**config.mk**
```make
export PLATFORM = asap7
export DESIGN_NAME = instruction_fetch
export DESIGN_NICKNAME = d
export VERILOG_FILES = /design/src/rtl/ttm4_pkg.sv /design/src/rtl/call_stack.sv /design/src/rtl/instruction_fetch.sv
export SDC_FILE = /design/constraint.sdc
export NUM_CORES = 1
export LEC_CHECK = 0
export BUFFER_PORTS_ARGS = -buffer_cell BUFx3_ASAP7_75t_R
export CAP_MARGIN = 20
export CORE_UTILIZATION = 57
export CORNER = WC
export CTS_BUF_LIST = BUFx16f_ASAP7_75t_R
export DETAILED_ROUTE_END_ITERATION = 10
export MAX_ROUTING_LAYER = M5
export PLACE_DENSITY = 0.85
export SLEW_MARGIN = 10
export SYNTH_ARGS = -nofsm -noshare
export SYNTH_HDL_FRONTEND = slang
export SYNTH_SLANG_ARGS = --single-unit
```
**constraint.sdc**
```tcl
# times in ps, capacitances in fF
create_clock -name CLK -period 510 [get_ports CLK]
set_input_delay 25.5 -clock CLK [delete_from_list [all_inputs] [get_ports CLK]]
set_output_delay 25.5 -clock CLK [all_outputs]
set_load 1 [all_outputs]
```
**src/rtl/ttm4_pkg.sv**
```systemverilog
// Shared TTM4 definitions: opcodes, IR field layout and fetch FSM encoding.
package ttm4_pkg;

  // Opcode values as they appear in IR[IW-1:IW-5]
  localparam logic [4:0] OP_MOV = 5'b00001;
  localparam logic [4:0] OP_AND = 5'b10000;
  localparam logic [4:0] OP_XOR = 5'b10001;
  localparam logic [4:0] OP_OR  = 5'b10010;
  localparam logic [4:0] OP_ADD = 5'b10100;
  localparam logic [4:0] OP_SUB = 5'b10110;
  localparam logic [4:0] OP_CMP = 5'b10111;
  localparam logic [4:0] OP_POP = 5'b01000;
  localparam logic [4:0] OP_PSH = 5'b01001;
  localparam logic [4:0] OP_JNC = 5'b01010;
  localparam logic [4:0] OP_JC  = 5'b01011;
  localparam logic [4:0] OP_JMP = 5'b01100;
  localparam logic [4:0] OP_JNZ = 5'b01110;
  localparam logic [4:0] OP_JZ  = 5'b01111;

  // IR fields are packed from the MSB down: OP, SR, LR, then IMM fills the rest.
  localparam int unsigned OpW     = 5;
  localparam int unsigned SrW     = 3;
  localparam int unsigned LrW     = 3;
  localparam int unsigned OpOffs  = 0;              // bits below MSB
  localparam int unsigned SrOffs  = OpW;
  localparam int unsigned LrOffs  = OpW + SrW;
  localparam int unsigned FieldsW = OpW + SrW + LrW;

  typedef enum logic {
    StFetch = 1'b0,
    StExec  = 1'b1
  } fetch_state_e;

endpackage

```
**src/rtl/call_stack.sv**
```systemverilog
// Small LIFO of return addresses. Only the stack pointer is reset; entries above
// the pointer are never read, so the storage needs no reset.
module call_stack #(
  parameter int unsigned AW    = 8,
  parameter int unsigned DEPTH = 4
) (
  input  logic          clk_i,
  input  logic          rst_ni,
  input  logic          push_i,
  input  logic          pop_i,
  input  logic [AW-1:0] data_i,
  output logic [AW-1:0] top_o,
  output logic          full_o,
  output logic          empty_o
);

  localparam int unsigned IdxW = $clog2(DEPTH);
  localparam int unsigned SpW  = IdxW + 1;  // must hold 0..DEPTH

  logic [SpW-1:0]  sp_q, sp_d;
  logic [AW-1:0]   mem_q [DEPTH];
  logic [IdxW-1:0] wr_idx, rd_idx;

  assign full_o  = (sp_q == SpW'(DEPTH));
  assign empty_o = (sp_q == '0);
  assign wr_idx  = sp_q[IdxW-1:0];
  assign rd_idx  = IdxW'(sp_q - SpW'(1));
  assign top_o   = mem_q[rd_idx];

  // Pointer next state; push into a full stack or pop from an empty one is dropped
  always_comb begin
    sp_d = sp_q;
    if (push_i && !full_o) begin
      sp_d = sp_q + SpW'(1);
    end else if (pop_i && !empty_o) begin
      sp_d = sp_q - SpW'(1);
    end
  end

  // Stack pointer register
  always_ff @(posedge clk_i or negedge rst_ni) begin
    if (!rst_ni) begin
      sp_q <= '0;
    end else begin
      sp_q <= sp_d;
    end
  end

  // Entry storage, written at the current pointer on an accepted push
  always_ff @(posedge clk_i) begin
    if (push_i && !full_o) begin
      mem_q[wr_idx] <= data_i;
    end
  end

endmodule

```
**src/rtl/instruction_fetch.sv**
```systemverilog
// TTM4 front end: PC, fetch/execute sequencing, IR field split and return stack.
module instruction_fetch
  import ttm4_pkg::*;
#(
  parameter int unsigned AW    = 8,
  parameter int unsigned IW    = 16,
  parameter int unsigned DEPTH = 4
) (
  input  logic           CLK,
  input  logic           RST,
  input  logic           EN,
  output logic [AW-1:0]  ROM_ADDR,
  input  logic [IW-1:0]  ROM_DATA,
  input  logic [AW-1:0]  PC_D,
  input  logic           nPC_LD,
  input  logic           SPC,
  input  logic           nSK_EN,
  input  logic           SP_D_nU,
  output logic [4:0]     OP,
  output logic [2:0]     SR,
  output logic [2:0]     LR,
  output logic [IW-12:0] IMM,
  output logic           EXEC,
  output logic [AW-1:0]  PC,
  output logic           STK_ERR
);

  fetch_state_e  state_q, state_d;
  logic [AW-1:0] pc_q, pc_d;
  logic [IW-1:0] ir_q, ir_d;
  logic          err_q, err_d;

  logic          exec_step;
  logic          push_req, pop_req;
  logic [AW-1:0] pc_inc;
  logic [AW-1:0] stk_top;
  logic          stk_full, stk_empty;

  // Decoder controls only count on the edge that leaves EXEC
  assign exec_step = (state_q == StExec) && EN;
  assign push_req  = exec_step && !nSK_EN && !SP_D_nU;
  assign pop_req   = exec_step && !nSK_EN && SP_D_nU;
  assign pc_inc    = pc_q + AW'(1);

  call_stack #(
    .AW    (AW),
    .DEPTH (DEPTH)
  ) u_call_stack (
    .clk_i   (CLK),
    .rst_ni  (RST),
    .push_i  (push_req),
    .pop_i   (pop_req),
    .data_i  (pc_inc),
    .top_o   (stk_top),
    .full_o  (stk_full),
    .empty_o (stk_empty)
  );

  // FSM next state, IR capture, next-PC priority and sticky stack error
  always_comb begin
    state_d = state_q;
    pc_d    = pc_q;
    ir_d    = ir_q;
    err_d   = err_q;
    if (EN) begin
      unique case (state_q)
        StFetch: begin
          ir_d    = ROM_DATA;
          state_d = StExec;
        end
        StExec: begin
          state_d = StFetch;
          if (pop_req) begin
            pc_d = stk_empty ? pc_inc : stk_top;
          end else if (SPC) begin
            pc_d = pc_q;
          end else if (!nPC_LD) begin
            pc_d = PC_D;
          end else begin
            pc_d = pc_inc;
          end
          if ((pop_req && stk_empty) || (push_req && stk_full)) begin
            err_d = 1'b1;
          end
        end
        default: state_d = StFetch;
      endcase
    end
  end

  // State registers
  always_ff @(posedge CLK or negedge RST) begin
    if (!RST) begin
      state_q <= StFetch;
      pc_q    <= '0;
      ir_q    <= '0;
      err_q   <= 1'b0;
    end else begin
      state_q <= state_d;
      pc_q    <= pc_d;
      ir_q    <= ir_d;
      err_q   <= err_d;
    end
  end

  assign ROM_ADDR = pc_q;
  assign PC       = pc_q;
  assign EXEC     = (state_q == StExec);
  assign STK_ERR  = err_q;
  assign OP       = ir_q[IW-1-OpOffs -: OpW];
  assign SR       = ir_q[IW-1-SrOffs -: SrW];
  assign LR       = ir_q[IW-1-LrOffs -: LrW];
  assign IMM      = ir_q[IW-1-FieldsW:0];

endmodule

```
**asap7_excerpts/config.mk**
```make
# Excerpt of asap7/config.mk
# A value set with ?= is a default, which the design's own settings replace.
export DONT_USE_CELLS          = *x1p*_ASAP7* *xp*_ASAP7*
export DONT_USE_CELLS          += SDF* ICG*
export IO_PLACER_H             ?= M4
export IO_PLACER_V             ?= M5
export PLACE_DENSITY ?= 0.60
export MIN_ROUTING_LAYER       ?= M2
export MIN_CLK_ROUTING_LAYER   ?= M4
export MAX_ROUTING_LAYER       ?= M7
```
**asap7_excerpts/tech.lef**
```lef
# Excerpt of asap7/lef/asap7_tech_1x_201209.lef
LAYER M1
  TYPE ROUTING ;
  DIRECTION VERTICAL ;
  PITCH 0.036 ;
  WIDTH 0.018 ;
END M1
LAYER M2
  TYPE ROUTING ;
  DIRECTION HORIZONTAL ;
  WIDTH 0.018 ;
  PITCH 0.045 0.036 ;
END M2
LAYER M3
  TYPE ROUTING ;
  DIRECTION VERTICAL ;
  PITCH 0.036 ;
  WIDTH 0.018 ;
END M3
LAYER M4
  TYPE ROUTING ;
  DIRECTION HORIZONTAL ;
  PITCH 0.048 ;
  WIDTH 0.024 ;
END M4
LAYER M5
  TYPE ROUTING ;
  DIRECTION VERTICAL ;
  PITCH 0.048 ;
  WIDTH 0.024 ;
END M5
LAYER M6
  TYPE ROUTING ;
  DIRECTION HORIZONTAL ;
  PITCH 0.064 ;
  WIDTH 0.032 ;
END M6
LAYER M7
  TYPE ROUTING ;
  DIRECTION VERTICAL ;
  PITCH 0.064 ;
  WIDTH 0.032 ;
  TYPE ROUTING ;
  DIRECTION VERTICAL ;
END M7
# Excerpt of asap7/lef/asap7sc7p5t_28_R_1x_220121a.lef
SITE asap7sc7p5t
  CLASS CORE ;
  SIZE 0.054 BY 0.270 ;
END asap7sc7p5t
```
**asap7_excerpts/setRC.tcl**
```tcl
# Excerpt of asap7/setRC.tcl
# kohm/um and fF/um, for estimates until the routed wires are extracted.
set_layer_rc -layer M2 -resistance 4.62311E-02 -capacitance 1.84542E-01
set_layer_rc -layer M3 -resistance 3.63251E-02 -capacitance 1.53955E-01
set_layer_rc -layer M4 -resistance 2.03083E-02 -capacitance 1.89434E-01
set_layer_rc -layer M5 -resistance 1.93005E-02 -capacitance 1.71593E-01
set_layer_rc -layer M6 -resistance 1.18619E-02 -capacitance 1.76146E-01
set_layer_rc -layer M7 -resistance 1.25311E-02 -capacitance 1.47030E-01
set_wire_rc -signal -resistance 3.23151E-02 -capacitance 1.73323E-01
set_wire_rc -clock -resistance 5.13971E-02 -capacitance 1.44549E-01
```
**asap7_excerpts/cells.lib**
```liberty
/* Parts of the Liberty data used for synthesis and timing (excerpt, values as in the source). It
   holds, for a selection of cell families, the type with the most total area after synthesis. It
   also covers part of the worst setup path after synthesis. Some of that path's arcs have their
   delay table, with only the index points near the path's slews and loads. Where several tables fit
   an arc's edges, the slowest sets its delay; tables that set no delay on this path are left out.
   Further tables are examples, with their first few index points only. Units and nominal
   conditions, the same in each file, are given once. Everything else is left out. */
/* asap7/lib/NLDM/asap7sc7p5t_AO_RVT_SS_nldm_211120.lib.gz */
library (asap7sc7p5t_AO_RVT_SS_nldm_211120) {
  delay_model : table_lookup;
  capacitive_load_unit (1,ff);
  leakage_power_unit : "1pW";
  time_unit : "1ps";
  voltage_unit : "1V";
  nom_temperature : 100;
  nom_voltage : 0.63;
  operating_conditions (PVT_0P63V_100C) {
    process : 1;
    temperature : 100;
    voltage : 0.63;
  }
  cell (AO21x1_ASAP7_75t_R) {
    area : 0.08748;
    leakage_power () {
      value : 1595.57;
    }
    pin (Y) {
      direction : output;
      function : "(A1 * A2) + (B)";
    }
    pin (A1) {
      direction : input;
      capacitance : 0.514506;
    }
    pin (A2) {
      direction : input;
      capacitance : 0.528252;
    }
    pin (B) {
      direction : input;
      capacitance : 0.529141;
    }
  }
}
/* asap7/lib/NLDM/asap7sc7p5t_INVBUF_RVT_SS_nldm_220122.lib.gz */
library (asap7sc7p5t_INVBUF_RVT_SS_nldm_211120) {
  lu_table_template (delay_template_7x7_x1) {
    variable_1 : input_net_transition;
    variable_2 : total_output_net_capacitance;
  }
  cell (BUFx6f_ASAP7_75t_R) {
    area : 0.1458;
    pin (Y) {
      direction : output;
      function : "A";
      timing () {
        related_pin : "A";
        timing_sense : positive_unate;
        timing_type : combinational;
        cell_fall (delay_template_7x7_x1) {
          index_1 ("20, 40, 80");
          index_2 ("2.88, 5.76, 11.52, 23.04");
          values ( \
            "28.8082, 32.1925, 37.8381, 47.8333", \
            "35.6888, 39.0962, 44.7122, 54.6717", \
            "45.8207, 49.4843, 55.4354, 65.6246" \
          );
        }
      }
    }
    pin (A) {
      direction : input;
      capacitance : 1.11924;
    }
  }
}
/* asap7/lib/NLDM/asap7sc7p5t_OA_RVT_SS_nldm_211120.lib.gz */
library (asap7sc7p5t_OA_RVT_SS_nldm_211120) {
  lu_table_template (delay_template_7x7_x1) {
    variable_1 : input_net_transition;
    variable_2 : total_output_net_capacitance;
  }
  cell (OA211x2_ASAP7_75t_R) {
    area : 0.11664;
    pin (Y) {
      direction : output;
      function : "(A1 * B * C) + (A2 * B * C)";
      timing () {
        related_pin : "C";
        timing_sense : positive_unate;
        timing_type : combinational;
        when : "(A1 * A2 * B)";
        cell_fall (delay_template_7x7_x1) {
          index_1 ("5, 10, 20, 40");
          index_2 ("1.44, 2.88, 5.76");
          values ( \
            "55.3076, 61.622, 71.4805", \
            "56.8892, 63.1709, 73.0247", \
            "60.2558, 66.5479, 76.3532", \
            "67.6786, 73.9354, 83.786" \
          );
        }
      }
    }
    pin (A1) {
      direction : input;
      capacitance : 0.452518;
    }
    pin (A2) {
      direction : input;
      capacitance : 0.481403;
    }
    pin (B) {
      direction : input;
      capacitance : 0.364942;
    }
    pin (C) {
      direction : input;
      capacitance : 0.375156;
    }
  }
  cell (OA21x2_ASAP7_75t_R) {
    area : 0.10206;
    leakage_power () {
      value : 2495.68;
    }
    pin (Y) {
      direction : output;
      function : "(A1 * B) + (A2 * B)";
    }
    pin (A1) {
      direction : input;
      capacitance : 0.513005;
    }
    pin (A2) {
      direction : input;
      capacitance : 0.542924;
    }
    pin (B) {
      direction : input;
      capacitance : 0.531608;
    }
  }
}
/* asap7/lib/NLDM/asap7sc7p5t_SEQ_RVT_SS_nldm_220123.lib */
library (asap7sc7p5t_SEQ_RVT_SS_nldm_220123) {
  lu_table_template (delay_template_7x7) {
    variable_1 : input_net_transition;
    variable_2 : total_output_net_capacitance;
  }
  power_lut_template (passive_power_template_7x1) {
    variable_1 : input_transition_time;
  }
  cell (DFFASRHQNx1_ASAP7_75t_R) {
    area : 0.37908;
    leakage_power () {
      value : 4004.39;
    }
    pin (QN) {
      direction : output;
      function : "IQN";
      timing () {
        related_pin : "CLK";
        timing_sense : non_unate;
        timing_type : rising_edge;
        cell_fall (delay_template_7x7) {
          index_1 ("5, 10");
          index_2 ("0.72, 1.44");
          values ( \
            "80.3453, 89.6984", \
            "82.1774, 91.5516" \
          );
        }
      }
    }
    pin (CLK) {
      direction : input;
      capacitance : 0.433982;
      internal_power () {
        when : "(!D * !RESETN * !SETN * !QN)";
        rise_power (passive_power_template_7x1) {
          index_1 ("5, 10");
          values ( \
            "0.212268, 0.210696" \
          );
        }
      }
    }
    pin (D) {
      direction : input;
      capacitance : 0.527811;
    }
    pin (RESETN) {
      direction : input;
      capacitance : 0.704025;
    }
    pin (SETN) {
      direction : input;
      capacitance : 1.02641;
    }
    ff (IQN,IQNN) {
      clear : "!SETN";
      clocked_on : "CLK";
      next_state : "!D";
      preset : "!RESETN";
    }
  }
}
/* asap7/lib/NLDM/asap7sc7p5t_SIMPLE_RVT_SS_nldm_211120.lib.gz */
library (asap7sc7p5t_SIMPLE_RVT_SS_nldm_211120) {
  lu_table_template (delay_template_7x7_x1) {
    variable_1 : input_net_transition;
    variable_2 : total_output_net_capacitance;
  }
  power_lut_template (power_template_7x7_x1) {
    variable_1 : input_transition_time;
    variable_2 : total_output_net_capacitance;
  }
  cell (AND5x1_ASAP7_75t_R) {
    area : 0.11664;
    pin (Y) {
      direction : output;
      function : "(A * B * C * D * E)";
      timing () {
        related_pin : "D";
        timing_sense : positive_unate;
        timing_type : combinational;
        cell_fall (delay_template_7x7_x1) {
          index_1 ("10, 20, 40, 80");
          index_2 ("5.76, 11.52");
          values ( \
            "59.3078, 87.4689", \
            "62.8315, 91.0176", \
            "70.1828, 98.3642", \
            "82.8294, 111.037" \
          );
        }
      }
    }
    pin (A) {
      direction : input;
      capacitance : 0.481024;
    }
    pin (B) {
      direction : input;
      capacitance : 0.433086;
    }
    pin (C) {
      direction : input;
      capacitance : 0.431762;
    }
    pin (D) {
      direction : input;
      capacitance : 0.431474;
    }
    pin (E) {
      direction : input;
      capacitance : 0.469494;
    }
  }
  cell (NAND2x1_ASAP7_75t_R) {
    area : 0.08748;
    leakage_power () {
      value : 1019.9;
    }
    pin (Y) {
      direction : output;
      function : "(!A) + (!B)";
      internal_power () {
        related_pin : "B";
        rise_power (power_template_7x7_x1) {
          index_1 ("5, 10, 20");
          index_2 ("0.72, 1.44, 2.88");
          values ( \
            "0.154834, 0.159677, 0.1632", \
            "0.148475, 0.154539, 0.158739", \
            "0.143537, 0.146808, 0.152931" \
          );
        }
      }
    }
    pin (A) {
      direction : input;
      capacitance : 0.924899;
    }
    pin (B) {
      direction : input;
      capacitance : 0.924444;
    }
  }
  cell (OR5x1_ASAP7_75t_R) {
    area : 0.11664;
    pin (Y) {
      direction : output;
      function : "(A) + (B) + (C) + (D) + (E)";
      timing () {
        related_pin : "A";
        timing_sense : positive_unate;
        timing_type : combinational;
        cell_fall (delay_template_7x7_x1) {
          index_1 ("10, 20");
          index_2 ("2.88, 5.76");
          values ( \
            "77.5242, 95.5516", \
            "79.1047, 97.1537" \
          );
        }
      }
    }
    pin (A) {
      direction : input;
      capacitance : 0.483058;
    }
    pin (B) {
      direction : input;
      capacitance : 0.434739;
    }
    pin (C) {
      direction : input;
      capacitance : 0.433194;
    }
    pin (D) {
      direction : input;
      capacitance : 0.434474;
    }
    pin (E) {
      direction : input;
      capacitance : 0.47167;
    }
  }
}
```
; Word-level counts from Yosys, hierarchy flattened
; Memories as Yosys holds them, arrays and structs flattened.
; Index checks and enable logic that the tools add are counted.
; W data, S select, Z words.
[op_classes]
bitwise = 1
n_eq_ne = 2
n_addsub = 3
magnitude_cmp = 0
n_reduce_logical = 18
n_mux = 9
n_div = 0
mul = 0
n_shift = 0
[op_table]
columns = cell, n
row1 = $mux W8, 4
row2 = $add A8 B1 Y8 const B, 1
row3 = $logic_and A1 B1 Y1, 8
row4 = $mux W3, 2
row5 = $reduce_and A3 Y1, 2
row6 = $logic_not A1 Y1, 4
row7 = $add A3 B1 Y3 const B, 1
row8 = $eq A3 B3 Y1 const B, 1
row9 = $logic_not A3 Y1, 1
row10 = $sub A3 B1 Y3 const B, 1
row11 = $mux W1, 2
row12 = $ne A2 B1 Y1 const B, 1
row13 = $pmux W1 S2, 1
row14 = $reduce_and A2 Y1, 1
row15 = $reduce_bool A2 Y1, 1
row16 = $logic_or A1 B1 Y1, 1
row17 = $not A1 Y1, 1
[word_totals]
ramBits = 32
word_cells = 39
register_bits = 29
output_inout_bits = 34
mem_count = 1
latch_bits = 0
in_bits = 31
rom_bits = 0
[memory_table]
columns = memory, depth, width, rd, rd_clocked_by_memory_dff, wr, line
row1 = u_call_stack.mem_q, 4, 8, 1, 0, 1, call_stack.sv:21  ; logic [AW-1:0] mem_q [DEPTH];

; Longest topological paths before layout
[depth]
depth_word = 6
ltp_mapped = 8
ltp_nobuf = 5

; Modules after synthesis
; From an unflattened synthesis, not the netlist that was laid out.
[hier_totals]
cells_unflattened = 401
area_unflattened_um2 = 49.922
[modules_own_cells]
columns = mod, area_each_um2, instances, cells_per_inst, seq_area_each_um2
row1 = call_stack, 26.142, 1, 208, 10.468
row2 = instruction_fetch, 23.780, 1, 193, 9.856

; Least setup slack after synthesis
; Ideal clock, no wire load.
[synth_path]
kind = register to register
from = reg pc_q[0], in the netlist PC[0]
to = reg pc_q[5], in the netlist PC[5]
stages_incl_launch_ff = 8
t_required_ps = 499.4
period_less_slack_ps = 435.8
setup_time_ps = 10.6
arrival_time_ps = 425.3
n_path_buf = 2
setup_slack_ps = 74.2
cell_sequence = DFFASRHQNx1 BUFx6f OR5x1 OR2x2 AND5x1 OR3x1 OA211x2 BUFx6f
[synth_via]
elab_chain_cells = 4
word_cells_on_any_way = 5
cone_classes = 1 x add/sub / 4 x mux
[synth_lines]
columns = item, line
row1 = "start, declared", instruction_fetch.sv:29  ; logic [AW-1:0] pc_q, pc_d;
row2 = "start signal, assigned", instruction_fetch.sv:100  ; pc_q <= pc_d;
row3 = $add A8 B1 Y8 *, instruction_fetch.sv:43  ; assign pc_inc = pc_q + AW'(1);
row4 = $mux W8, instruction_fetch.sv:77  ; end else if (!nPC_LD) begin
row5 = $mux W8, instruction_fetch.sv:75  ; end else if (SPC) begin
row6 = $mux W8 *, instruction_fetch.sv:73  ; if (pop_req) begin
; Mark *: on every way between the ends. The rest lies on a longest branch, timed or not. The select of a mux whose other input is x is not followed.
; A chain may end at the register's enable or synchronous reset.

; Worst setup path after layout
[layout_path]
from = reg u_call_stack.sp_q[0]
to = reg pc_q[0], in the netlist PC[0]
[layout_via]
elab_chain_cells = 4
word_cells_on_any_way = 5
cone_classes = 1 x add/sub / 2 x mux / 1 x reduce/logical / 1 x memory
[layout_lines]
columns = item, line
row1 = "start, declared", call_stack.sv:20  ; logic [SpW-1:0] sp_q, sp_d;
row2 = "start signal, assigned", call_stack.sv:45  ; sp_q <= sp_d;
row3 = $sub A3 B1 Y3, call_stack.sv:27  ; assign rd_idx = IdxW'(sp_q - SpW'(1));
row4 = $mem_v2 Z4 W8, -
row5 = $mux W8 *, instruction_fetch.sv:74  ; pc_d = stk_empty ? pc_inc : stk_top;
row6 = $mux W8 *, instruction_fetch.sv:73
; Mark *: on every way between the ends. The rest lies on a longest branch, timed or not.

; Use of the excerpt's cells after synthesis
[synth_cells_by_type]
columns = cell_type, n, area_um2
row1 = DFFASRHQNx1, 29, 10.993
row2 = NAND2x1, 52, 4.549
row3 = OA21x2, 39, 3.980
row4 = AO21x1, 31, 2.712
row5 = OA211x2, 15, 1.750
row6 = BUFx6f, 2, 0.292
row7 = AND5x1, 2, 0.233
row8 = OR5x1, 1, 0.117
row9 = types not in the excerpt (24), 189, 22.512
row10 = all cells, 360, 47.137

; Worst setup path after synthesis, arc by arc
; Ideal clock, no wire load.
[synth_path_start]
kind = register to register
launch_clk_at_ps = 0.0
[synth_path_arcs]
columns = cell_type, arc, edge_in_out, input_slew_ps, output_load_fF, cell_delay_ps, t_out_ps
row1 = DFFASRHQNx1, CLK to QN, rise to fall, 0.0, 1.12, 83.7, 83.7
row2 = BUFx6f, A to Y, fall to fall, 40.5, 5.88, 39.3, 123.0
row3 = OR5x1, A to Y, fall to fall, 17.8, 3.87, 84.9, 208.0
row4 = OR2x2, B to Y, fall to fall, 58.5, 2.28, 52.7, 260.7
row5 = AND5x1, D to Y, fall to fall, 22.9, 0.51, 38.2, 298.9
row6 = OR3x1, C to Y, fall to fall, 12.3, 0.37, 42.0, 340.9
row7 = OA211x2, C to Y, fall to fall, 15.5, 1.12, 57.3, 398.2
row8 = BUFx6f, A to Y, fall to fall, 22.9, 0.52, 27.0, 425.3
[synth_path_end]
arrival_time_ps = 425.3
t_required_ps = 499.4
setup_slack_ps = 74.2

==> results_dict.tcl <==
set metrics [dict create \
    numCtsBuffers 9 \
    grt_pass1_wl_um 1500 \
    drive_above_1_share_pct 38.0 \
    synth_compound_area_share_pct 24.4 \
    viasPerCell 6.72 \
    synthXorXnorAreaFrac_pct 3.09 \
    outcome "complete, no violations" \
    rsz0062_at_grt "false" \
    ioPinCount 65 \
    insertion_delay_ps 64 \
    syn_to_final_growth_pct 22.1 \
    maxCapViolCount 0 \
    antenna_left 0 \
    yosys.area_share.simple_pct 19.4 \
    drv_slew 0 \
    dr.pass1.iters 4 \
    finalSetupViolCount 0 \
    async_reset_ff_share_pct 47.5 \
    die_h_um 11.1 \
    io_buffers 64 \
    synth_comb_area_leader "compound AO/OA/AOI/OAI gates" \
    fmax_mhz 2290 \
    ys_warn_count 1 \
    fin_crit_ps 436 \
    diodes 0 \
    slew_headroom_pct 46.1 \
    hold_viol 0 \
    cts_setup_buffers 0 \
    clock_sinks 61 \
    synthDistinctLibCells 32 \
    cts_tree "done" \
    power.leakage_nw 623 \
    fin_util_pct 71.7 \
    startpoint "u_call_stack.sp_q[0]" \
    vias 3433 \
    dp_cells 494 \
    r2r-start "u_call_stack.sp_q[0]" \
    tns_ps 0 \
    synth_area_um2 47.1 \
    p_per_area_nw_per_um2 11700 \
    dr_wl_m3_um 452 \
    die_area_um2 123 \
    finClkSkew_ps 4.69 \
    die_x_um 11.1 \
    peakVddDrop_mv 3.44 \
    grt_overflow 0 \
    drcViolationCount 0 \
    place.gp.congestion 0.621 \
    grt_max_degree 40 \
    wl_per_cell_um 1.82 \
    cp-end-kind "flop" \
    finalCritPeriodShare_pct 85.5 \
    worst-slew-pin-transition_ps 173 \
    hpwl_um 664 \
    worstPathMaxFanout 9 \
    required_ps 565 \
    final_nets 471 \
    syn_avg_cell_area_um2 0.131 \
    core_um2 80.4 \
    grt_pass1_vias 3202 \
    synthFlopType "DFFHQNx1" \
    synthAdderAreaFrac_pct 0 \
    nFillCells 390 \
    wirelength_m2_um 339 \
    synthCells 360 \
    final_cell_area_um2 57.6 \
    worstPathArrival_ps 491 \
    wirelength_um 928 \
    htreeDepth 3 \
    highest_layer "M5" \
    drt-initial-drc-count 126 \
    wl_m4_um 96 \
    critical_path_class "reg -> reg" \
    row_count 33 \
    cp-start-kind "flop" \
    cts_root_buf "BUFx16f" \
    dpl_cell_area_um2 54.2 \
    start_util_pct 58.7 \
    synth-seq-cells 61 \
    fin_cells 511 \
    clk_pin_slew_ps 14 \
    yosysSeqAreaShare_pct 43.1 \
    hp-class "in -> async" \
    clk_path_buf_depth 2 \
    track_usage_pct 12.3 \
]
## worst paths after layout
path / to / slack, ps / cells after the start
worst max-delay path: PC[0] / 74 / 5
worst min-delay path: ir_q[7] / 4 / 2
worst max register to register: PC[0] / 74 / 5
worst min register to register: STK_ERR / 82 / 1
max in group asynchronous: u_call_stack.sp_q[1] / 472 / 2
min in group CLK: ir_q[3] / 11 / 3
## sequential cells by signal, indices dropped and copies added (netlist names)
register,count
EXEC,1
STK_ERR,1
u_call_stack.mem_q,32
PC,8
ir_q,16
u_call_stack.sp_q,3
## cell usage in the layout, fill, tap and decap left out
cell type	count
AND5x1	2
OR2x2	4
BUFx6f	3
BUFx3	65
AO21x1	31
AO22x1	1
DFFASRHQNx1	29
INVx2	3
NOR2x1	2
AO221x1	2
OAI21x1	4
AOI211x1	2
TIEHIx1	29
OA211x2	15
AOI21x1	6
XNOR2x2	7
AND4x1	1
NAND2x1	52
OA21x2	39
AND3x1	18
OR4x1	4
BUFx2	7
NAND3x1	1
BUFx16f	9
XOR2x2	1
INVx3	3
AO222x2	1
INVx1	46
OR3x1	10
XNOR2x1	1
AO32x1	2
DFFHQNx1	32
AND2x2	7
OR5x1	1
OA22x2	5
## layout make-up
cell class | instances | area (um^2) | share of cell area, %
multi-input cells | 219 | 22.1 | 38.4
well taps | 66 | 1.92 | 3.34
clock buffers | 9 | 2.89 | 5.01
tie cells | 29 | 1.27 | 2.20
repair buffers | 75 | 6.63 | 11.5
inverters | 45 | 1.97 | 3.42
flip-flops and latches | 61 | 20.3 | 35.3
clock inverters | 7 | 0.437 | 0.760
## synthesized netlist by cell type, types with 2 or more instances
cell,count,area [um^2]
AND2x2,7,0.612
AND3x1,18,1.57
AND5x1,2,0.233
AO21x1,31,2.71
AO221x1,2,0.292
AO32x1,2,0.233
AOI211x1,2,0.350
AOI21x1,6,0.700
BUFx2,29,2.11
BUFx3,3,0.262
BUFx6f,2,0.292
DFFASRHQNx1,29,11.0
DFFHQNx1,32,9.33
INVx1,45,1.97
NAND2x1,52,4.55
NOR2x1,2,0.175
OA211x2,15,1.75
OA21x2,39,3.98
OA22x2,5,0.729
OAI21x1,4,0.467
OR2x2,4,0.350
OR3x1,10,0.875
OR4x1,4,0.408
XNOR2x2,7,1.12
## stage by stage
step           hold WS (ps)  total power, mW  setup slack, ps
3_3_place_gp           50.3            0.525             83.6
2_1_floorplan         -2.75            0.465             74.2
4_1_cts                4.19            0.678             74.5
3_5_place_dp           51.5            0.528             79.7
6_report               4.05            0.676             74.1
5_1_grt                7.00            0.699             64.1
## worst max-delay path, stage by stage (launching register included)
cell	delay (ps)
DFFASRHQNx1	126
NAND3x1	60
AND5x1	103
AOI21x1	47
AO221x1	53
OA21x2	37
## repair_timing
| item | 4_1_cts | 5_1_grt |
|---|---|---|
| hold buffers | 1 | 0 |
| resized for setup | 0 | 0 |
| endpoints found under the hold margin | 29 | 0 |
## cell families after synthesis
family / Yosys count
compound gates: 108
buf+inv: 79
other cells: 1
flops: 61
xor+xnor: 9
simple gates: 102
## report_power, final
part	switching [mW]	leakage [nW]	internal, mW
clock	0.0503	69.3	0.0975
sequential	0.0329	176	0.197
combinational	0.138	378	0.160
## per-layer routing
| layer | vias up | GRT usage (%) |
|---|---|---|
| M1 | 1322 | - |
| M2 | 1815 | 21.6 |
| M3 | 240 | 18.4 |
| M4 | 56 | 2.37 |
| M5 | 0 | 3.75 |
| M6 | 0 | - |
| M7 | - | - |
(Power assumes the default switching activity.)
